File: src/rtl/mul_div_unit.sv
// mul_div_unit: iterative RV32M multiply/divide unit for the execute stage.
// Multiply is radix-2 shift-add and divide is restoring, both one bit per
// cycle on operand magnitudes, with the sign fix-up in a final CALC cycle.
// Divide-by-zero and signed overflow bypass the iteration and complete in a
// single cycle. Results return to writeback through a valid/ready handshake.
module mul_div_unit #(
    parameter int XLEN  = 32,
    parameter int CNT_W = $clog2(XLEN)
) (
    input  logic            clk,
    input  logic            rst_n,
    input  logic            req_valid,
    output logic            req_ready,
    input  logic [2:0]      req_fn,
    input  logic [XLEN-1:0] rs1_data,
    input  logic [XLEN-1:0] rs2_data,
    input  logic            flush,
    output logic            resp_valid,
    input  logic            resp_ready,
    output logic [XLEN-1:0] resp_data,
    output logic            busy
);

    localparam logic [XLEN-1:0] MIN_NEG = {1'b1, {(XLEN-1){1'b0}}};
    localparam logic [XLEN-1:0] ONES    = {XLEN{1'b1}};

    typedef enum logic [1:0] {
        IDLE = 2'd0,
        CALC = 2'd1,
        DONE = 2'd2
    } state_t;

    state_t state, state_nxt;

    // Latched operation. acc holds {partial, multiplier} for multiply and
    // {remainder, dividend/quotient} for divide; opb is the multiplicand or
    // divisor magnitude.
    logic [2:0]        fn_q;
    logic [XLEN-1:0]   opb;
    logic [2*XLEN-1:0] acc;
    logic [CNT_W-1:0]  cnt;
    logic              last;      // all XLEN iterations done; next CALC cycle finalises
    logic              res_neg;   // product / quotient must be negated
    logic              rem_neg;   // dividend was negative, remainder follows it

    // request decode
    logic            accept;
    logic            is_div;
    logic            rs1_sgn;
    logic            rs2_sgn;
    logic            neg1;
    logic            neg2;
    logic            div_zero;
    logic            div_ovf;
    logic            special;
    logic [XLEN-1:0] mag1;
    logic [XLEN-1:0] mag2;
    logic [XLEN-1:0] spec_data;

    // iteration datapath
    logic [XLEN:0]     mul_sum;
    logic [2*XLEN-1:0] mul_nxt;
    logic [XLEN:0]     div_sh;
    logic [XLEN:0]     div_dif;
    logic              div_ge;
    logic [2*XLEN-1:0] div_nxt;
    logic [2*XLEN-1:0] step_nxt;

    // sign fix-up and result select
    logic [2*XLEN-1:0] prod;
    logic [XLEN-1:0]   quo;
    logic [XLEN-1:0]   rem;
    logic [XLEN-1:0]   fin_data;

    // req_ready depends on state only, so there is no input-to-output path
    assign req_ready  = (state == IDLE);
    assign busy       = (state != IDLE);
    assign resp_valid = (state == DONE);

    assign accept = req_valid & req_ready & ~flush;
    assign is_div = req_fn[2];

    // Operand signedness from funct3: MULH/DIV/REM signed both, MULHSU rs1 only
    always_comb begin
        rs1_sgn = 1'b0;
        rs2_sgn = 1'b0;
        case (req_fn)
            3'b001, 3'b100, 3'b110: begin
                rs1_sgn = 1'b1;
                rs2_sgn = 1'b1;
            end
            3'b010:  rs1_sgn = 1'b1;
            default: ;
        endcase
    end

    assign neg1 = rs1_sgn & rs1_data[XLEN-1];
    assign neg2 = rs2_sgn & rs2_data[XLEN-1];
    assign mag1 = neg1 ? (~rs1_data + XLEN'(1)) : rs1_data;
    assign mag2 = neg2 ? (~rs2_data + XLEN'(1)) : rs2_data;

    // Overflow only exists for the signed divide pair (funct3 bit0 clear)
    assign div_zero = is_div & (rs2_data == '0);
    assign div_ovf  = is_div & ~req_fn[0] & (rs1_data == MIN_NEG) & (rs2_data == ONES);
    assign special  = div_zero | div_ovf;

    // Architecturally defined results for the divide corner cases; bit1 picks REM*
    always_comb begin
        spec_data = ONES;
        if (div_zero)
            spec_data = req_fn[1] ? rs1_data : ONES;
        else if (div_ovf)
            spec_data = req_fn[1] ? '0 : rs1_data;
    end

    // One shift-add or restoring-subtract step on the accumulator
    always_comb begin
        mul_sum  = {1'b0, acc[2*XLEN-1:XLEN]} + (acc[0] ? {1'b0, opb} : '0);
        mul_nxt  = {mul_sum, acc[XLEN-1:1]};
        div_sh   = {acc[2*XLEN-1:XLEN], acc[XLEN-1]};
        div_ge   = (div_sh >= {1'b0, opb});
        div_dif  = div_sh - {1'b0, opb};
        div_nxt  = {(div_ge ? div_dif[XLEN-1:0] : div_sh[XLEN-1:0]),
                    acc[XLEN-2:0], div_ge};
        step_nxt = fn_q[2] ? div_nxt : mul_nxt;
    end

    assign prod = res_neg ? (~acc + (2*XLEN)'(1)) : acc;
    assign quo  = res_neg ? (~acc[XLEN-1:0] + XLEN'(1)) : acc[XLEN-1:0];
    assign rem  = rem_neg ? (~acc[2*XLEN-1:XLEN] + XLEN'(1)) : acc[2*XLEN-1:XLEN];

    // Select the architectural result for the latched operation
    always_comb begin
        fin_data = prod[XLEN-1:0];
        case (fn_q)
            3'b000:                 fin_data = prod[XLEN-1:0];
            3'b001, 3'b010, 3'b011: fin_data = prod[2*XLEN-1:XLEN];
            3'b100, 3'b101:         fin_data = quo;
            default:                fin_data = rem;
        endcase
    end

    // State register
    always_ff @(posedge clk or negedge rst_n) begin
        if (!rst_n)
            state <= IDLE;
        else
            state <= state_nxt;
    end

    // Next state: flush beats the response handshake in CALC and DONE
    always_comb begin
        state_nxt = state;
        case (state)
            IDLE: begin
                if (accept)
                    state_nxt = special ? DONE : CALC;
            end
            CALC: begin
                if (flush)
                    state_nxt = IDLE;
                else if (last)
                    state_nxt = DONE;
            end
            DONE: begin
                if (flush || resp_ready)
                    state_nxt = IDLE;
            end
            default: state_nxt = IDLE;
        endcase
    end

    // Operand capture, iteration and result register
    always_ff @(posedge clk or negedge rst_n) begin
        if (!rst_n) begin
            fn_q      <= '0;
            opb       <= '0;
            acc       <= '0;
            cnt       <= '0;
            last      <= 1'b0;
            res_neg   <= 1'b0;
            rem_neg   <= 1'b0;
            resp_data <= '0;
        end else begin
            case (state)
                IDLE: begin
                    if (accept) begin
                        fn_q    <= req_fn;
                        res_neg <= neg1 ^ neg2;
                        rem_neg <= neg1;
                        cnt     <= CNT_W'(XLEN-1);
                        last    <= 1'b0;
                        if (is_div) begin
                            opb <= mag2;
                            acc <= {{XLEN{1'b0}}, mag1};
                        end else begin
                            opb <= mag1;
                            acc <= {{XLEN{1'b0}}, mag2};
                        end
                        if (special)
                            resp_data <= spec_data;
                    end
                end
                CALC: begin
                    if (!flush) begin
                        if (last) begin
                            resp_data <= fin_data;
                        end else begin
                            acc <= step_nxt;
                            if (cnt == '0)
                                last <= 1'b1;
                            else
                                cnt <= cnt - CNT_W'(1);
                        end
                    end
                end
                default: ;
            endcase
        end
    end

endmodule

File: config.mk
export PLATFORM = ihp-sg13g2
export DESIGN_NAME = mul_div_unit
export DESIGN_NICKNAME = d
export VERILOG_FILES = /design/src/rtl/mul_div_unit.sv
export SDC_FILE = /design/constraint.sdc
export NUM_CORES = 1
export LEC_CHECK = 0
export ABC_CLOCK_PERIOD_IN_PS = 4200
export BUFFER_PORTS_ARGS = -buffer_cell sg13g2_buf_2
export CORE_MARGIN = 20
export CORE_UTILIZATION = 54
export CTS_BUF_LIST = sg13g2_buf_16
export DETAILED_ROUTE_END_ITERATION = 16
export GPL_TIMING_DRIVEN = 0
export PLACE_DENSITY_LB_ADDON = 0.2
export SLEW_MARGIN = 30
export SYNTH_ARGS = -nofsm -noshare
export SYNTH_HDL_FRONTEND = slang
export SYNTH_SLANG_ARGS = --single-unit
File: constraint.sdc
create_clock -name clk -period 4.2 [get_ports clk]
set_clock_uncertainty 0.2 [all_clocks]
set_input_delay 1.05 -clock clk [delete_from_list [all_inputs] [get_ports clk]]
set_output_delay 1.05 -clock clk [all_outputs]
set_load 0.005 [all_outputs]
# --- Yosys cells after proc, flatten, opt, wreduce, memory -nomap -nowiden ---
# Index checks and enable logic that the tools add are counted.
word_totals:
  elab_cells: 115
  out_inout_bits: 35
  inputBits: 72
  register_bits: 141
classes:
  n_reduce_logical: 17
  bitwise_logic: 17
  n_lt_le_gt_ge: 1
  muxes: 42
  eq_ne: 21
  add_sub_neg: 8
op_table:
  columns: ["operator", "count"]
  rows:
  - ["32-bit 2-to-1 mux", 16]
  - ["64-bit 2-to-1 mux", 5]
  - ["32-bit by 1-bit adder with 32-bit output, second input constant", 4]
  - ["32-bit inverter", 4]
  - ["64-bit one-hot mux with 2 select lines", 1]
  - ["32-bit one-hot mux with 3 select lines", 1]
  - ["64-bit by 1-bit adder with 64-bit output, second input constant", 1]
  - ["32-bit == test, second input constant", 2]
  - ["64-bit inverter", 1]
  - ["32-bit one-hot mux with 2 select lines", 1]
  - ["32-bit by 32-bit adder with 33-bit output", 1]
  - ["33-bit by 32-bit greater-or-equal comparator with 1-bit output", 1]
  - ["32-bit logical NOT", 1]
  - ["32-bit subtractor", 1]
  - ["5-bit 2-to-1 mux", 4]
  - ["3-bit == test, second input constant", 4]
  - ["2-bit 2-to-1 mux", 5]
  - ["5-bit one-hot mux with 2 select lines", 1]
  - ["5-bit AND reduction", 2]
  - ["3-bit by 2-bit == test with 1-bit output, second input constant", 3]
  - ["1-bit bitwise AND", 8]
  - ["2-bit inequality test, second input constant", 4]
  - ["3-bit by 1-bit == test with 1-bit output, second input constant", 2]
  - ["1-bit 2-to-1 mux", 6]
  - ["21 further kinds", 27]

# --- Longest topological paths before layout ---
# Gate-level depths: netlist (run 1).
depth:
  word_depth: 9
  mapped_depth: 20
  depth_no_buf: 12

# --- Worst setup path before layout (run 1) ---
# Ideal clock, no wire load.
synth_timing:
  kind: "in2reg"
  start: "in rs1_data[1]"
  end: "reg resp_data[12]"
  setup_time_ps: 117
  path_stages: 20
  arrival_ps: 3123
  setup_slack_ps: 760
  n_path_buf: 8
  required_ps: 3883
  cell_sequence: "buf_4 -> nor4_2 -> and4_1 -> buf_8 -> and4_1 -> buf_4 -> nand3_1 -> buf_4 -> nor4_2 -> nand3b_1 -> buf_4 -> nor4_2 -> a21oi_2 -> nor3_2 -> o21ai_1 -> buf_4 -> buf_16 -> buf_16 -> a221oi_1 -> a21o_1"
synth_via:
  elab_chain_len: 8
  word_cells_on_any_way: 11
  classes_between: "2 x eq/ne; 5 x mux; 3 x bitwise; 1 x reduce/logical"
synth_rtl:
  columns: ["element", "line_no", "text"]
  rows:
  - ["start: declaration", "15", "input logic [XLEN-1:0] rs1_data,"]
  - ["32-bit == test (*)", "104", "assign div_ovf = is_div & ~req_fn[0] & (rs1_data == MIN_NEG) & (rs2_data == ONES);"]
  - ["1-bit bitwise AND (*) (2 in series)", "104", null]
  - ["32-bit 2-to-1 mux", "112", "else if (div_ovf)"]
  - ["32-bit 2-to-1 mux", "110", "if (div_zero)"]
  - ["32-bit 2-to-1 mux", "200", "if (special)"]
  - ["32-bit 2-to-1 mux", "187", "if (accept) begin"]
  - ["32-bit one-hot mux with 2 select lines", "185", "case (state)"]
  - ["end signal: assignment", "201", "resp_data <= spec_data;"]
  - ["end signal: assignment", "207", "resp_data <= fin_data;"]
  - ["end: declaration", "20", "output logic [XLEN-1:0] resp_data,"]
# Mark *: on every way between the ends. The rest lies on a longest branch, timed or not. The select of a mux whose other input is x is not followed.
# A chain may end at the register's enable or synchronous reset.

# --- Worst setup path after layout (run 1) ---
layout_timing:
  start: "in rs1_data[1]"
  end: "reg resp_data[13]"
# Same word-level chain as after synthesis.

==> flow_summary.html, run 1 <==
<table>
<tr><th>Metric</th><th>Value</th></tr>
<tr><th colspan="2">Outcome</th></tr>
<tr><td>Run status</td><td>finished, violations left</td></tr>
<tr><td>Violated checks</td><td>fanout limit</td></tr>
<tr><th colspan="2">GRT</th></tr>
<tr><td>Wire length of the first global-routing pass</td><td>approximately 140,000 µm</td></tr>
<tr><td>Largest net degree at the start of global routing</td><td>17</td></tr>
<tr><td>Total global-route track usage</td><td>0.1701</td></tr>
<tr><td>Antenna violations before repair</td><td>0</td></tr>
<tr><td>Leftover overflow at the end of global routing</td><td>0</td></tr>
<tr><td>Via count of the first global-routing pass</td><td>approximately 18k</td></tr>
<tr><th colspan="2">Cells and area</th></tr>
<tr><td>Share of layout cells above drive strength 1</td><td>0.07063</td></tr>
<tr><td>Total of fill cells in the finished design</td><td>2,840</td></tr>
<tr><td>Area taken by multi-input logic gates</td><td>19,040 µm²</td></tr>
<tr><td>Antenna cell count</td><td>0</td></tr>
<tr><td>Final core utilization</td><td>0.6387</td></tr>
<tr><td>Area of all sequential standard cells</td><td>6907 µm²</td></tr>
<tr><td>Area Growth Syn to Fin</td><td>14.96%</td></tr>
<tr><td>Layout Nets</td><td>2,836</td></tr>
<tr><th colspan="2">Synthesis</th></tr>
<tr><td>Cell count after synthesis</td><td>2,447</td></tr>
<tr><td>Most used flip-flop cell after synthesis</td><td>sg13g2_dfrbpq_1</td></tr>
<tr><td>Biggest area contributors in the synthesized netlist</td><td>sg13g2_dfrbpq_1 (24%), sg13g2_xnor2_1 (9.9%), sg13g2_o21ai_1 (9.7%)</td></tr>
<tr><td>Synth Net Count</td><td>2,519</td></tr>
<tr><td>Post-synth design cell area</td><td>29,340 µm²</td></tr>
<tr><td>Share of synthesized area occupied by flip-flops and latches</td><td>0.2355</td></tr>
<tr><td>Area leader, netlist</td><td>sg13g2_dfrbpq_1</td></tr>
<tr><td>Yosys synthesis warning count</td><td>1</td></tr>
<tr><td>Synthesized area per cell</td><td>roughly 12 µm²</td></tr>
<tr><td>Count of cell types in the netlist</td><td>35</td></tr>
<tr><td>List of most frequent post-synthesis cells</td><td>sg13g2_o21ai_1 (313), sg13g2_buf_1 (305), sg13g2_nand2_1 (262)</td></tr>
<tr><td>Count leader, synth</td><td>sg13g2_o21ai_1</td></tr>
<tr><td>Yosys top cell area share</td><td>0.2355</td></tr>
<tr><td>Number of synthesized register bits</td><td>141</td></tr>
<tr><th colspan="2">Floorplan</th></tr>
<tr><td>Number of primary I/O pins</td><td>107</td></tr>
<tr><td>Die height</td><td>273.1 µm</td></tr>
<tr><td>Initial Utilization</td><td>0.5556</td></tr>
<tr><td>Placement row count</td><td>60</td></tr>
<tr><td>Die X</td><td>between 200 and 300 µm</td></tr>
<tr><td>Number of tap cells inserted</td><td>0</td></tr>
<tr><td>Die Footprint</td><td>74,570 µm²</td></tr>
<tr><td>Core outline area</td><td>52,800 µm²</td></tr>
<tr><th colspan="2">Timing</th></tr>
<tr><td>RSZ-0062 raised after global routing</td><td>no</td></tr>
<tr><td>Worst relative slew slack</td><td>0.8356</td></tr>
<tr><td>Fin crit share</td><td>0.9803</td></tr>
<tr><td>Pins over their fanout limit</td><td>1</td></tr>
<tr><td>Highest clock rate</td><td>242.9 MHz</td></tr>
<tr><td>Final-report max-slew violation count</td><td>0</td></tr>
<tr><td>Final worst path period need</td><td>between 4 and 5 ns</td></tr>
<tr><td>Worst slack on hold paths</td><td>0.09073 ns</td></tr>
<tr><td>Number of hold violations in the final report</td><td>0</td></tr>
<tr><td>Accumulated negative setup slack</td><td>0 ns</td></tr>
<tr><td>Worst-Margin Slew</td><td>just over 0.4 ns</td></tr>
<tr><td>Final-report setup violation count</td><td>0</td></tr>
<tr><th colspan="2">Routing</th></tr>
<tr><td>First-pass iteration count of the detailed router</td><td>6</td></tr>
<tr><td>Average routed wire per standard cell</td><td>between 30 and 40 µm</td></tr>
<tr><td>Antenna viol nets, final</td><td>0</td></tr>
<tr><td>Total detailed-routing wirelength</td><td>97,820 µm</td></tr>
<tr><td>DRC violation count after routing</td><td>0</td></tr>
<tr><td>Violation count after the first detailed-routing iteration</td><td>2,129</td></tr>
<tr><td>Post-detailed-route via-to-cell ratio</td><td>between 7 and 8</td></tr>
<tr><td>Count of vias placed by the detailed router</td><td>20.08k</td></tr>
<tr><th colspan="2">Clocking</th></tr>
<tr><td>Number of buffers inserted by hold repair at cts</td><td>0</td></tr>
<tr><td>H-Tree Level Count</td><td>5</td></tr>
<tr><td>TritonCTS clock tree</td><td>built</td></tr>
<tr><td>Clock latency on the worst-skew pair</td><td>0.29 ns</td></tr>
<tr><td>Number of sinks handled by clock tree synthesis</td><td>141</td></tr>
<tr><td>Worst-path clk slew</td><td>0.02 ns</td></tr>
<tr><td>TritonCTS Buffers</td><td>between 40 and 50</td></tr>
<tr><td>Cell chosen for the clock root</td><td>sg13g2_buf_16</td></tr>
<tr><td>Clock Path Buffers</td><td>3</td></tr>
<tr><th colspan="2">Power</th></tr>
<tr><td>Reported net switching power</td><td>3.301 mW</td></tr>
<tr><td>Relative contribution of the clock network to total power</td><td>0.272</td></tr>
<tr><td>Cell-internal power</td><td>5.414 mW</td></tr>
<tr><td>Cell leakage power</td><td>1392 nW</td></tr>
<tr><td>Share of total power consumed by net switching</td><td>0.3787</td></tr>
<tr><td>Largest vdd supply drop</td><td>0.005235 V</td></tr>
<tr><td>Cell Pwr Density</td><td>around 260 nW/µm²</td></tr>
<tr><td>Relative contribution of combinational cells to total power</td><td>0.459</td></tr>
<tr><td>Fraction of power consumed by sequential logic</td><td>0.269</td></tr>
<tr><th colspan="2">Setup path</th></tr>
<tr><td>Most common cell type on the critical path</td><td>sg13g2_buf_4</td></tr>
<tr><td>Critical path fanouts, max</td><td>8</td></tr>
<tr><td>Required time at the worst-slack endpoint</td><td>4.17 ns</td></tr>
<tr><td>Kind of critical path</td><td>input port to flop</td></tr>
<tr><td>Data arrival time of the critical path</td><td>4.09 ns</td></tr>
<tr><td>CP Capture Type</td><td>flop</td></tr>
<tr><td>Stage delay of the slowest cell on the critical path</td><td>0.23 ns</td></tr>
<tr><td>Crit path max-delay family</td><td>simple AND/OR/NAND/NOR gates</td></tr>
<tr><td>Critical Path Source Type</td><td>input port</td></tr>
<tr><td>Crit path max-delay cell type</td><td>sg13g2_a221oi_1</td></tr>
<tr><td>Number of buffer and inverter stages on the critical path</td><td>10</td></tr>
<tr><td>Cells along the critical path</td><td>buf_4 &gt; nor4_2 &gt; and4_1 &gt; buf_8 &gt; and4_1 &gt; buf_4 &gt; nand3_1 &gt; buf_4 &gt; nor4_2 &gt; nand3b_1 &gt; buf_4 &gt; nor4_2 &gt; a21oi_2 &gt; nor3_2 &gt; o21ai_1 &gt; buf_4 &gt; buf_16 &gt; buf_4 &gt; buf_16 &gt; buf_1 &gt; a221oi_1 &gt; a21o_1</td></tr>
<tr><th colspan="2">Placement</th></tr>
<tr><td>HPWL Detailed</td><td>between 80,000 and 90,000 µm</td></tr>
<tr><td>Number of I/O port buffers</td><td>a little over 70</td></tr>
<tr><td>Global placer's final weighted congestion</td><td>0.6041</td></tr>
<tr><th colspan="2">Min path</th></tr>
<tr><td>Hold Crit Class</td><td>flop to flop</td></tr>
<tr><th colspan="2">Job</th></tr>
<tr><td># Max-Cap Violations</td><td>0</td></tr>
</table>
power by group through the flow:
stage	clock network, mW	logic, mW	registers, mW
2_1_floorplan	0	2.64	2.34
3_3_place_gp	0	3.53	2.36
3_5_place_dp	0	3.82	2.36
4_1_cts	2.36	3.86	2.35
5_1_grt	2.43	4.29	2.37
6_report	2.37	4.00	2.35
logic make-up after synthesis:
logic type | synth area share
flops | 0.2355
compound gates | 0.2444
mux | 0.02598
buf+inv | 0.1154
xor+xnor | 0.1222
simple gates | 0.2565
routing by layer:
metal   wire, µm  GRT usage  share of wire  vias to the layer above
Metal1         -          -              -                     9072
Metal2     39670     0.3916           0.41                     9255
Metal3     42330     0.2640           0.43                     1663
Metal4     15140    0.04036           0.15                       92
Metal5       687   0.001306         0.0070                        -
worst paths after layout:
check                               from             to  slack [ns]  depth (start not counted)
min reg2reg                resp_data[28]  resp_data[28]        0.09                          2
max reg2reg                       acc[0]        acc[31]        0.25                         22
min                        resp_data[28]  resp_data[28]        0.09                          2
max                          rs1_data[1]  resp_data[13]        0.08                         22
min in group asynchronous          rst_n        opb[30]        1.05                          2
max in group asynchronous          rst_n        acc[57]        1.80                          5
flip-flops by register name, indices dropped and copies added, names as in the netlist:
register   count
state          2
acc           64
res_neg        1
last           1
rem_neg        1
opb           32
resp_data     32
cnt            5
fn_q           3
layout by cell type, fill, tap and decap left out, types with 2 or more instances in the layout:
master	Yosys	layout
sg13g2_and2_1	54	54
sg13g2_nor4_2	6	6
sg13g2_or2_1	33	33
sg13g2_buf_1	305	490
sg13g2_nand2b_1	50	50
sg13g2_nor4_1	22	22
sg13g2_a221oi_1	74	74
sg13g2_a22oi_1	54	54
sg13g2_o21ai_1	313	313
sg13g2_nor3_1	83	83
sg13g2_nor2_2	2	2
sg13g2_buf_4	14	17
sg13g2_or4_1	14	14
sg13g2_inv_1	88	101
sg13g2_nor2b_1	40	40
sg13g2_a21o_1	72	72
sg13g2_mux2_1	42	42
sg13g2_nand2_1	262	262
sg13g2_nand4_1	34	34
sg13g2_and3_1	11	11
sg13g2_nor2_1	154	154
sg13g2_nand3b_1	5	5
sg13g2_nand3_1	61	61
sg13g2_buf_2	36	114
sg13g2_xor2_1	46	46
sg13g2_and4_1	8	8
sg13g2_buf_8	3	3
sg13g2_dfrbpq_1	141	141
sg13g2_a21oi_1	192	192
sg13g2_or3_1	22	22
sg13g2_xnor2_1	201	201
sg13g2_buf_16	2	51
final cells by class:
type / instances / share of cell area
clock inverters: 13 / 0.002098
flip-flops and latches: 141 / 0.2048
multi-input cells: 1858 / 0.5647
repair buffers: 266 / 0.06209
plain buffers: 360 / 0.08614
inverters: 88 / 0.01420
clock buffers: 49 / 0.06591
worst reg2reg max path: cells and delay by family (launching register included):
kind	cells	stage delay, ns
simple gates	1	0.12
compound gates	3	0.30
xor+xnor	1	0.17
buf+inv	17	2.85
flops	1	0.17
metrics by stage:
step / total power [mW] / setup slack, ns / cells / instance area [µm²]
2_1_floorplan: 4.980 / 0.7601 / 2447 / 29340
3_3_place_gp: 5.886 / 0.1489 / 2518 / 29980
3_5_place_dp: 6.177 / -0.5694 / 2707 / 31350
4_1_cts: 8.566 / 0.006594 / 2769 / 33660
5_1_grt: 9.088 / 0.01198 / 2775 / 33720
6_report: 8.716 / 0.08288 / 2775 / 33720
what timing repair did:
item,CTS,global route
setup buffers,0,6
endpoints found under the setup margin,21,11
pin swaps,1,3
endpoints found under the hold margin,0,0
gates resized for setup,7,6
Power figures use the tool's default switching activity.
==> inputs of run 2 (changes only) <==
ABC_AREA = 1   (was not set)
==> run 2 against run 1 <==
Against the previous run:
- the flow finishes with violations (fanout limit, setup timing)
- cell count shrank 2.2%
- global-route usage down 0.28 points
- worst setup slack worse by 0.78 ns
- via count decreased by 7.4%
- design area is 6.2% lower
- critical path depth rose by 25
- critical path type unchanged
==> flow_summary.html, run 2 <==
<table>
<tr><th>Metric</th><th>Value</th></tr>
<tr><th colspan="2">Routing</th></tr>
<tr><td>Antenna viol nets, final</td><td>0 (unchanged)</td></tr>
<tr><td>Metal3 WL</td><td>37,130 µm (-12%)</td></tr>
<tr><td>Total detailed-routing wirelength</td><td>86,880 µm (-11%)</td></tr>
<tr><td>Average routed wire per standard cell</td><td>32.00 µm (-9.2%)</td></tr>
<tr><td>Violation count after the first detailed-routing iteration</td><td>1,867 (-12%)</td></tr>
<tr><td>First-pass iteration count of the detailed router</td><td>5 (-1)</td></tr>
<tr><td>Post-detailed-route via-to-cell ratio</td><td>6.851 (-5.3%)</td></tr>
<tr><td>Routed wire length on Metal4</td><td>14,760 µm (-2.5%)</td></tr>
<tr><td>DRC violation count after routing</td><td>0 (unchanged)</td></tr>
<tr><td>Count of vias placed by the detailed router</td><td>18.60k (-7.4%)</td></tr>
<tr><td>WL Metal2</td><td>34,490 µm (-13%)</td></tr>
<tr><th colspan="2">Power</th></tr>
<tr><td>Post-route total power</td><td>12.06 mW (+38%)</td></tr>
<tr><td>Cell Pwr Density</td><td>381.5 nW/µm² (+48%)</td></tr>
<tr><td>Cell leakage power</td><td>1180 nW (-15%)</td></tr>
<tr><td>Largest vdd supply drop</td><td>0.01270 V (+140%)</td></tr>
<tr><th colspan="2">Clocking</th></tr>
<tr><td>TritonCTS clock tree</td><td>built</td></tr>
<tr><td>Clock Path Buffers</td><td>3 (unchanged)</td></tr>
<tr><td>Number of sinks handled by clock tree synthesis</td><td>141 (unchanged)</td></tr>
<tr><td>Cell chosen for the clock root</td><td>sg13g2_buf_16</td></tr>
<tr><td>Number of buffers inserted by hold repair at cts</td><td>0 (unchanged)</td></tr>
<tr><td>Worst-path clk slew</td><td>0.02 ns (about the same)</td></tr>
<tr><td>Clock latency on the worst-skew pair</td><td>0.29 ns (about the same)</td></tr>
<tr><td>TritonCTS Buffers</td><td>49 (unchanged)</td></tr>
<tr><td>H-Tree Level Count</td><td>5 (unchanged)</td></tr>
<tr><th colspan="2">Placement</th></tr>
<tr><td>Placed Cells incl. Taps</td><td>2,570 (-5.1%)</td></tr>
<tr><td>Post-placement cell area</td><td>27,800 µm² (-11%)</td></tr>
<tr><td>Number of I/O port buffers</td><td>103 (+45%)</td></tr>
<tr><td>HPWL Detailed</td><td>69,060 µm (-14%)</td></tr>
<tr><td>Global placer's final weighted congestion</td><td>0.5861 (-3.0%)</td></tr>
<tr><th colspan="2">Synthesis</th></tr>
<tr><td>Cell count after synthesis</td><td>2,321 (-5.1%)</td></tr>
<tr><td>Post-synth design cell area</td><td>25,710 µm² (-12%)</td></tr>
<tr><td>Count of cell types in the netlist</td><td>34 (-2.9%)</td></tr>
<tr><td>Yosys top cell area share</td><td>0.2687 (+0.03317)</td></tr>
<tr><td>Synth Net Count</td><td>2,393 (-5.0%)</td></tr>
<tr><td>List of most frequent post-synthesis cells</td><td>sg13g2_nand2_1 (316), sg13g2_o21ai_1 (307), sg13g2_inv_1 (270)</td></tr>
<tr><td>Most used flip-flop cell after synthesis</td><td>sg13g2_dfrbpq_1</td></tr>
<tr><td>Count leader, synth</td><td>sg13g2_nand2_1</td></tr>
<tr><td>Yosys synthesis warning count</td><td>1 (unchanged)</td></tr>
<tr><td>Area leader, netlist</td><td>sg13g2_dfrbpq_1</td></tr>
<tr><td>Biggest area contributors in the synthesized netlist</td><td>sg13g2_dfrbpq_1 (27%), sg13g2_o21ai_1 (11%), sg13g2_nand2_1 (8.9%)</td></tr>
<tr><td>Number of synthesized register bits</td><td>141 (unchanged)</td></tr>
<tr><td>Synthesized area per cell</td><td>11.08 µm² (-7.6%)</td></tr>
<tr><td>Share of synthesized area occupied by flip-flops and latches</td><td>0.2687 (+0.03317)</td></tr>
<tr><th colspan="2">Timing</th></tr>
<tr><td>Worst-Margin Slew</td><td>0.4418 ns (+0.02953 ns)</td></tr>
<tr><td>Min setup slack post-route</td><td>-0.6933 ns (-0.7761 ns)</td></tr>
<tr><td>Accumulated negative setup slack</td><td>-19.49 ns (-19.49 ns)</td></tr>
<tr><td>RSZ-0062 raised after global routing</td><td>yes</td></tr>
<tr><td>Highest clock rate</td><td>204.4 MHz (-16%)</td></tr>
<tr><td>Fin crit share</td><td>1.165 (+0.1848)</td></tr>
<tr><td>Worst relative slew slack</td><td>0.8238 (-0.01178)</td></tr>
<tr><td>Final-report setup violation count</td><td>36 (+36)</td></tr>
<tr><td>Final-report max-slew violation count</td><td>0 (unchanged)</td></tr>
<tr><td>Number of hold violations in the final report</td><td>0 (unchanged)</td></tr>
<tr><td>Pins over their fanout limit</td><td>1 (unchanged)</td></tr>
<tr><td>Final worst path period need</td><td>4.893 ns (+0.7761 ns)</td></tr>
<tr><th colspan="2">Floorplan</th></tr>
<tr><td>Die X</td><td>258.2 µm (-5.4%)</td></tr>
<tr><td>Placement row count</td><td>57 (-5.0%)</td></tr>
<tr><td>Die height</td><td>258.2 µm (-5.4%)</td></tr>
<tr><td>Core outline area</td><td>46,950 µm² (-11%)</td></tr>
<tr><td>Number of tap cells inserted</td><td>0 (unchanged)</td></tr>
<tr><td>Initial Utilization</td><td>0.5476 (-0.007955)</td></tr>
<tr><td>Number of primary I/O pins</td><td>107 (unchanged)</td></tr>
<tr><td>Die Footprint</td><td>66,680 µm² (-11%)</td></tr>
<tr><th colspan="2">Setup path</th></tr>
<tr><td>Number of buffer and inverter stages on the critical path</td><td>15 (+5)</td></tr>
<tr><td>Critical path fanouts, max</td><td>7 (-1)</td></tr>
<tr><td>R2R Setup Slk</td><td>-0.53 ns (-0.78 ns)</td></tr>
<tr><td>Worst R2R End</td><td>resp_data[4]</td></tr>
<tr><td>Data arrival time of the critical path</td><td>4.84 ns (+0.75 ns)</td></tr>
<tr><td>Critical Path Source Type</td><td>input port</td></tr>
<tr><td>Required time at the worst-slack endpoint</td><td>4.15 ns (-0.02 ns)</td></tr>
<tr><td>Startpoint of the most critical register-to-register path</td><td>acc[0]</td></tr>
<tr><td>Kind of critical path</td><td>input port to flop</td></tr>
<tr><td>Stage delay of the slowest cell on the critical path</td><td>0.25 ns (+0.02 ns)</td></tr>
<tr><td>Crit path max-delay family</td><td>simple AND/OR/NAND/NOR gates</td></tr>
<tr><td>Crit path max-delay cell type</td><td>sg13g2_nand3_1</td></tr>
<tr><td>CP Capture Type</td><td>flop</td></tr>
<tr><td>Register-to-Register Path Depth</td><td>41 (+86%)</td></tr>
<tr><td>Most common cell type on the critical path</td><td>sg13g2_nor2_2</td></tr>
<tr><th colspan="2">Cells and area</th></tr>
<tr><td>Non-filler instance count after layout</td><td>2,715 (-2.2%)</td></tr>
<tr><td>Number of flip-flops under the largest register name</td><td>64 (unchanged)</td></tr>
<tr><td>Layout Nets</td><td>2,776 (-2.1%)</td></tr>
<tr><td>Largest reg by FF count</td><td>acc</td></tr>
<tr><td>Area Growth Syn to Fin</td><td>22.95%</td></tr>
<tr><td>Total of fill cells in the finished design</td><td>2,380 (-16%)</td></tr>
<tr><td>Registers with the highest flip-flop counts</td><td>acc (64), opb (32), resp_data (32)</td></tr>
<tr><td>Most frequent cells in the layout</td><td>sg13g2_buf_1 (351), sg13g2_nand2_1 (311), sg13g2_o21ai_1 (307)</td></tr>
<tr><td>Final std cell area, no fill</td><td>31,620 µm² (-6.2%)</td></tr>
<tr><td>Antenna cell count</td><td>0 (unchanged)</td></tr>
<tr><td>Final core utilization</td><td>0.6734 (+0.03466)</td></tr>
<tr><td>Area taken by multi-input logic gates</td><td>15,730 µm² (-17%)</td></tr>
<tr><td>Leading cell type in the layout, fill and taps excluded</td><td>sg13g2_buf_1</td></tr>
<tr><td>Area of all sequential standard cells</td><td>6907 µm² (unchanged)</td></tr>
<tr><td>Share of layout cells above drive strength 1</td><td>0.1149 (+0.04429)</td></tr>
<tr><th colspan="2">GRT</th></tr>
<tr><td>Antenna violations before repair</td><td>0 (unchanged)</td></tr>
<tr><td>Largest net degree at the start of global routing</td><td>17 (unchanged)</td></tr>
<tr><td>Wire length of the first global-routing pass</td><td>124,000 µm (-12%)</td></tr>
<tr><td>Total global-route track usage</td><td>0.1673 (-0.002798)</td></tr>
<tr><td>Leftover overflow at the end of global routing</td><td>0 (unchanged)</td></tr>
<tr><td>Via count of the first global-routing pass</td><td>17.19k (-6.7%)</td></tr>
<tr><th colspan="2">Outcome</th></tr>
<tr><td>Violated checks</td><td>fanout limit, setup timing</td></tr>
<tr><td>Run status</td><td>finished, violations left</td></tr>
<tr><th colspan="2">Min path</th></tr>
<tr><td>Hold Crit Class</td><td>flop to flop</td></tr>
<tr><td>Number of cells on the worst hold path</td><td>2 (unchanged)</td></tr>
<tr><td>Endpoint, Worst Hold</td><td>resp_data[18]</td></tr>
<tr><td>Startpoint of the tightest hold check path</td><td>resp_data[18]</td></tr>
<tr><th colspan="2">Job</th></tr>
<tr><td># Max-Cap Violations</td><td>0 (unchanged)</td></tr>
</table>
==> run 2: power by group <==
group          total, mW  switching, mW  internal [mW]
Combinational       6.78           4.51           2.27
Sequential          2.92          0.235           2.69
Clock               2.36          0.661           1.70
==> run 2: worst min-delay path, stage by stage (launching register included) <==
cell and delay, ns:
sg13g2_dfrbpq_1 0.17, sg13g2_inv_1 0.03, sg13g2_o21ai_1 0.05
==> run 2: kinds of logic after synthesis <==
group | after synthesis | share of synthesized area
simple gates | 1013 | 0.3309
buf+inv | 465 | 0.1235
compound gates | 597 | 0.2177
flops | 141 | 0.2687
xor+xnor | 105 | 0.05928
==> run 2: layer usage <==
metal	track usage	vias up	share of wire
Metal3	0.2604	1452	0.43
Metal4	0.06100	91	0.17
Metal1	-	8579	-
Metal2	0.3651	8478	0.40
Metal5	0	-	0.0057
==> run 2: how the worst max path moves through the flow <==
stage,startpoint,endpoint,slack (ns),cells after the start
floorplan,rs2_data[2],resp_data[16],-0.04,43
global placement,rs1_data[0],resp_data[3],-0.77,41
detailed placement,rs2_data[2],resp_data[1],-1.47,46
CTS,rs1_data[2],acc[27],-0.61,53
global route,rs1_data[1],resp_data[1],-0.94,45
finish,rs2_data[0],resp_data[1],-0.69,47
==> run 2: layout make-up <==
type,instances,share of cell area
buffer,185,0.05475
clock buffer,49,0.07030
clock inverter,13,0.002238
inverter,277,0.05102
multi-input combinational,1715,0.4977
sequential,141,0.2185
timing repair buffer,335,0.1055
==> run 2: stage by stage <==
| step | setup WS (ns) | hold WS, ns |
|---|---|---|
| global placement | -0.7700 | 0.08977 |
| floorplan | -0.04096 | 0.07908 |
| finish | -0.6933 | 0.09260 |
| CTS | -0.6080 | 0.09555 |
| global route | -0.9390 | 0.1030 |
| detailed placement | -1.468 | 0.08969 |
==> run 2: repair_timing <==
action | CTS | global route
setup buffers | 52 | 64
hold endpoints to repair | 0 | 0
pin swaps | 24 | 57
endpoints found under the setup margin | 35 | 76
gates resized for setup | 65 | 74
==> inputs of run 3 (changes only) <==
--- a/config.mk
+++ b/config.mk
@@ -10,4 +10,6 @@
 export BUFFER_PORTS_ARGS = -buffer_cell sg13g2_buf_2
+export CELL_PAD_IN_SITES_DETAIL_PLACEMENT = 1
+export CELL_PAD_IN_SITES_GLOBAL_PLACEMENT = 1
 export CORE_MARGIN = 20
-export CORE_UTILIZATION = 54
+export CORE_UTILIZATION = 47
 export CTS_BUF_LIST = sg13g2_buf_16
==> constraint.sdc (replaced) <==
create_clock -name clk -period 4.2 [get_ports clk]
set_clock_uncertainty 0.2 [all_clocks]
set_input_delay 0.84 -clock clk [delete_from_list [all_inputs] [get_ports clk]]
set_output_delay 0.84 -clock clk [all_outputs]
set_load 0.005 [all_outputs]
==> run 3 against run 2 <==
Against the previous run:
- the flow still finishes with violations (fanout limit, setup timing)
- maximum frequency is 13% lower
- flip-flop and latch count stayed put
- routed wire length is 48% higher
- design area is 5.0% higher
==> flow_summary.html, run 3 (synthesis gave the netlist of run 2 again) <==
<table>
<tr><th>Metric</th><th>Value</th></tr>
<tr><th colspan="2">Outcome</th></tr>
<tr><td>Run status</td><td>finished, violations left</td></tr>
<tr><td>Violated checks</td><td>fanout limit, setup timing</td></tr>
<tr><th colspan="2">Setup path</th></tr>
<tr><td>Kind of critical path</td><td>input port to flop</td></tr>
<tr><td>CP startpoint</td><td>rs2_data[0]</td></tr>
<tr><td>Critical path fanouts, max</td><td>8 (+1)</td></tr>
<tr><td>Critical Path Source Type</td><td>input port</td></tr>
<tr><td>Worst R2R End</td><td>resp_data[26]</td></tr>
<tr><td>Last element of the critical path</td><td>resp_data[0]</td></tr>
<tr><td>Register-to-Register Path Depth</td><td>48 (+17%)</td></tr>
<tr><td>Most common cell type on the critical path</td><td>sg13g2_nor2_2</td></tr>
<tr><td>Stage delay of the slowest cell on the critical path</td><td>0.35 ns (+0.10 ns)</td></tr>
<tr><td>Startpoint of the most critical register-to-register path</td><td>acc[0]</td></tr>
<tr><td>Crit path max-delay cell type</td><td>sg13g2_nand3_1</td></tr>
<tr><td>Required time at the worst-slack endpoint</td><td>4.14 ns (about the same)</td></tr>
<tr><td>R2R Setup Slk</td><td>-1.09 ns (-0.56 ns)</td></tr>
<tr><td>CP Capture Type</td><td>flop</td></tr>
<tr><td>Data arrival time of the critical path</td><td>5.57 ns (+0.73 ns)</td></tr>
<tr><th colspan="2">GRT</th></tr>
<tr><td>Total global-route track usage</td><td>0.1939 (+0.02658)</td></tr>
<tr><td>Via count of the first global-routing pass</td><td>19.73k (+15%)</td></tr>
<tr><td>Largest net degree at the start of global routing</td><td>17 (unchanged)</td></tr>
<tr><td>Leftover overflow at the end of global routing</td><td>0 (unchanged)</td></tr>
<tr><td>Wire length of the first global-routing pass</td><td>162,600 µm (+31%)</td></tr>
<tr><td>Antenna violations before repair</td><td>0 (unchanged)</td></tr>
<tr><th colspan="2">Placement</th></tr>
<tr><td>Worst-case setup slack after placement</td><td>-1.300 ns (+0.1684 ns)</td></tr>
<tr><td>Placed Cells incl. Taps</td><td>2,572 (+0.078%)</td></tr>
<tr><td>HPWL Detailed</td><td>78,530 µm (+14%)</td></tr>
<tr><td>Global placer's final weighted congestion</td><td>0.5412 (-7.7%)</td></tr>
<tr><td>Number of I/O port buffers</td><td>103 (unchanged)</td></tr>
<tr><th colspan="2">Clocking</th></tr>
<tr><td>TritonCTS Buffers</td><td>49 (unchanged)</td></tr>
<tr><td>Number of buffers inserted by hold repair at cts</td><td>0 (unchanged)</td></tr>
<tr><td>Worst-path clk slew</td><td>0.02 ns (about the same)</td></tr>
<tr><td>TritonCTS clock tree</td><td>built</td></tr>
<tr><td>Clock latency on the worst-skew pair</td><td>0.30 ns (about the same)</td></tr>
<tr><td>Cell chosen for the clock root</td><td>sg13g2_buf_16</td></tr>
<tr><td>Clock Path Buffers</td><td>3 (unchanged)</td></tr>
<tr><td>H-Tree Level Count</td><td>5 (unchanged)</td></tr>
<tr><td>Number of sinks handled by clock tree synthesis</td><td>141 (unchanged)</td></tr>
<tr><th colspan="2">Routing</th></tr>
<tr><td>DRC violation count after routing</td><td>0 (unchanged)</td></tr>
<tr><td>Total detailed-routing wirelength</td><td>128,500 µm (+48%)</td></tr>
<tr><td>Average routed wire per standard cell</td><td>44.00 µm (+38%)</td></tr>
<tr><td>First-pass iteration count of the detailed router</td><td>5 (unchanged)</td></tr>
<tr><td>WL Metal2</td><td>50,540 µm (+47%)</td></tr>
<tr><td>Count of vias placed by the detailed router</td><td>22.12k (+19%)</td></tr>
<tr><td>Post-detailed-route via-to-cell ratio</td><td>7.572 (+11%)</td></tr>
<tr><td>Metal3 WL</td><td>48,930 µm (+32%)</td></tr>
<tr><td>Violation count after the first detailed-routing iteration</td><td>2,870 (+54%)</td></tr>
<tr><td>Antenna viol nets, final</td><td>0 (unchanged)</td></tr>
<tr><td>Routed wire length on Metal4</td><td>28,000 µm (+90%)</td></tr>
<tr><th colspan="2">Cells and area</th></tr>
<tr><td>Number of flip-flops under the largest register name</td><td>64 (unchanged)</td></tr>
<tr><td>Most frequent cells in the layout</td><td>sg13g2_buf_1 (534), sg13g2_o21ai_1 (307), sg13g2_nand2_1 (302)</td></tr>
<tr><td>Total of fill cells in the finished design</td><td>4,109 (+73%)</td></tr>
<tr><td>Area of all sequential standard cells</td><td>6907 µm² (unchanged)</td></tr>
<tr><td>Largest reg by FF count</td><td>acc</td></tr>
<tr><td>Area taken by multi-input logic gates</td><td>15,820 µm² (+0.55%)</td></tr>
<tr><td>Leading cell type in the layout, fill and taps excluded</td><td>sg13g2_buf_1</td></tr>
<tr><td>Antenna cell count</td><td>0 (unchanged)</td></tr>
<tr><td>Non-filler instance count after layout</td><td>2,921 (+7.6%)</td></tr>
<tr><td>Area Growth Syn to Fin</td><td>29.14%</td></tr>
<tr><td>Share of layout cells above drive strength 1</td><td>0.1222 (+0.007301)</td></tr>
<tr><td>Layout Nets</td><td>2,982 (+7.4%)</td></tr>
<tr><td>Registers with the highest flip-flop counts</td><td>acc (64), opb (32), resp_data (32)</td></tr>
<tr><th colspan="2">Timing</th></tr>
<tr><td>Final-report max-slew violation count</td><td>0 (unchanged)</td></tr>
<tr><td>Highest clock rate</td><td>177.8 MHz (-13%)</td></tr>
<tr><td>Pins over their fanout limit</td><td>1 (unchanged)</td></tr>
<tr><td>Fin crit share</td><td>1.339 (+0.1743)</td></tr>
<tr><td>Final-report setup violation count</td><td>67 (+86%)</td></tr>
<tr><td>Worst relative slew slack</td><td>0.7964 (-0.02744)</td></tr>
<tr><td>Number of hold violations in the final report</td><td>0 (unchanged)</td></tr>
<tr><td>Worst-Margin Slew</td><td>0.5106 ns (+0.06880 ns)</td></tr>
<tr><td>Min setup slack post-route</td><td>-1.426 ns (-0.7322 ns)</td></tr>
<tr><td>RSZ-0062 raised after global routing</td><td>yes</td></tr>
<tr><td>Final worst path period need</td><td>5.626 ns (+0.7322 ns)</td></tr>
<tr><th colspan="2">Min path</th></tr>
<tr><td>Hold Crit Class</td><td>flop to flop</td></tr>
<tr><th colspan="2">Power</th></tr>
<tr><td>Cell leakage power</td><td>1123 nW (-4.8%)</td></tr>
<tr><td>Cell Pwr Density</td><td>392.1 nW/µm² (+2.8%)</td></tr>
<tr><td>Post-route total power</td><td>13.02 mW (+7.9%)</td></tr>
<tr><td>Largest vdd supply drop</td><td>0.03260 V (+160%)</td></tr>
<tr><th colspan="2">Floorplan</th></tr>
<tr><td>Die X</td><td>273.9 µm (+6.1%)</td></tr>
<tr><td>Die height</td><td>273.9 µm (+6.1%)</td></tr>
<tr><td>Number of primary I/O pins</td><td>107 (unchanged)</td></tr>
<tr><td>Number of tap cells inserted</td><td>0 (unchanged)</td></tr>
<tr><td>Initial Utilization</td><td>0.4780 (-0.06961)</td></tr>
<tr><td>Die Footprint</td><td>75,020 µm² (+13%)</td></tr>
<tr><td>Placement row count</td><td>61 (+7.0%)</td></tr>
<tr><td>Core outline area</td><td>53,790 µm² (+15%)</td></tr>
<tr><th colspan="2">Job</th></tr>
<tr><td># Max-Cap Violations</td><td>0 (unchanged)</td></tr>
</table>
==> run 3: stage by stage <==
stage	TNS, ns	cell area, µm²	utilization	hold slack [ns]
2_1_floorplan	0	25710	-	0.07908
3_3_place_gp	-18.30	26650	0.4954	0.08779
3_5_place_dp	-38.50	27720	0.5154	0.09053
4_1_cts	-12.52	32090	0.5965	0.09682
5_1_grt	-65.09	33210	0.6174	0.1277
6_report	-48.31	33210	0.6174	0.09834
==> run 3: cell type report <==
class,count,share of cell area
Multi-Input combinational cell,1715,0.4765
Sequential cell,141,0.2080
Timing Repair Buffer,541,0.1447
Clock buffer,49,0.06693
Buffer,185,0.05223
Inverter,277,0.04950
Clock inverter,13,0.002131
==> run 3: critical path: cells and delay by family <==
kind                   cells  cell delay [ns]
AND/OR/NAND/NOR           28             3.09
AO/OA/AOI/OAI              2             0.40
buffers and inverters     15             1.23
==> run 3: report_power, final <==
| group | total (mW) | internal [mW] | switching, mW |
|---|---|---|---|
| registers | 3.01 | 2.69 | 0.327 |
| logic | 7.58 | 2.30 | 5.27 |
| clock network | 2.43 | 1.70 | 0.731 |
==> run 3: how the worst min path moves through the flow <==
stage	start	endpoint	slack, ns	cells after the start
6_report	resp_data[11]	resp_data[11]	0.1	2
5_1_grt	resp_data[29]	resp_data[29]	0.13	2
4_1_cts	resp_data[24]	resp_data[24]	0.1	2
3_5_place_dp	resp_data[24]	resp_data[24]	0.09	2
3_3_place_gp	resp_data[13]	resp_data[13]	0.09	2
2_1_floorplan	cnt[4]	cnt[4]	0.08	2
==> run 3: metal layers <==
| layer | vias to the layer above | share of wire | global-route usage |
|---|---|---|---|
| Metal5 | - | 0.0083 | 0.001360 |
| Metal4 | 192 | 0.22 | 0.07465 |
| Metal3 | 2465 | 0.38 | 0.2766 |
| Metal2 | 10510 | 0.39 | 0.4495 |
| Metal1 | 8949 | - | - |
==> run 3: what timing repair did <==
| item | in CTS | in global routing |
|---|---|---|
| setup buffers | 206 | 204 |
| setup endpoints to repair | 57 | 84 |
| resized for setup | 90 | 113 |
| pin swaps | 39 | 88 |
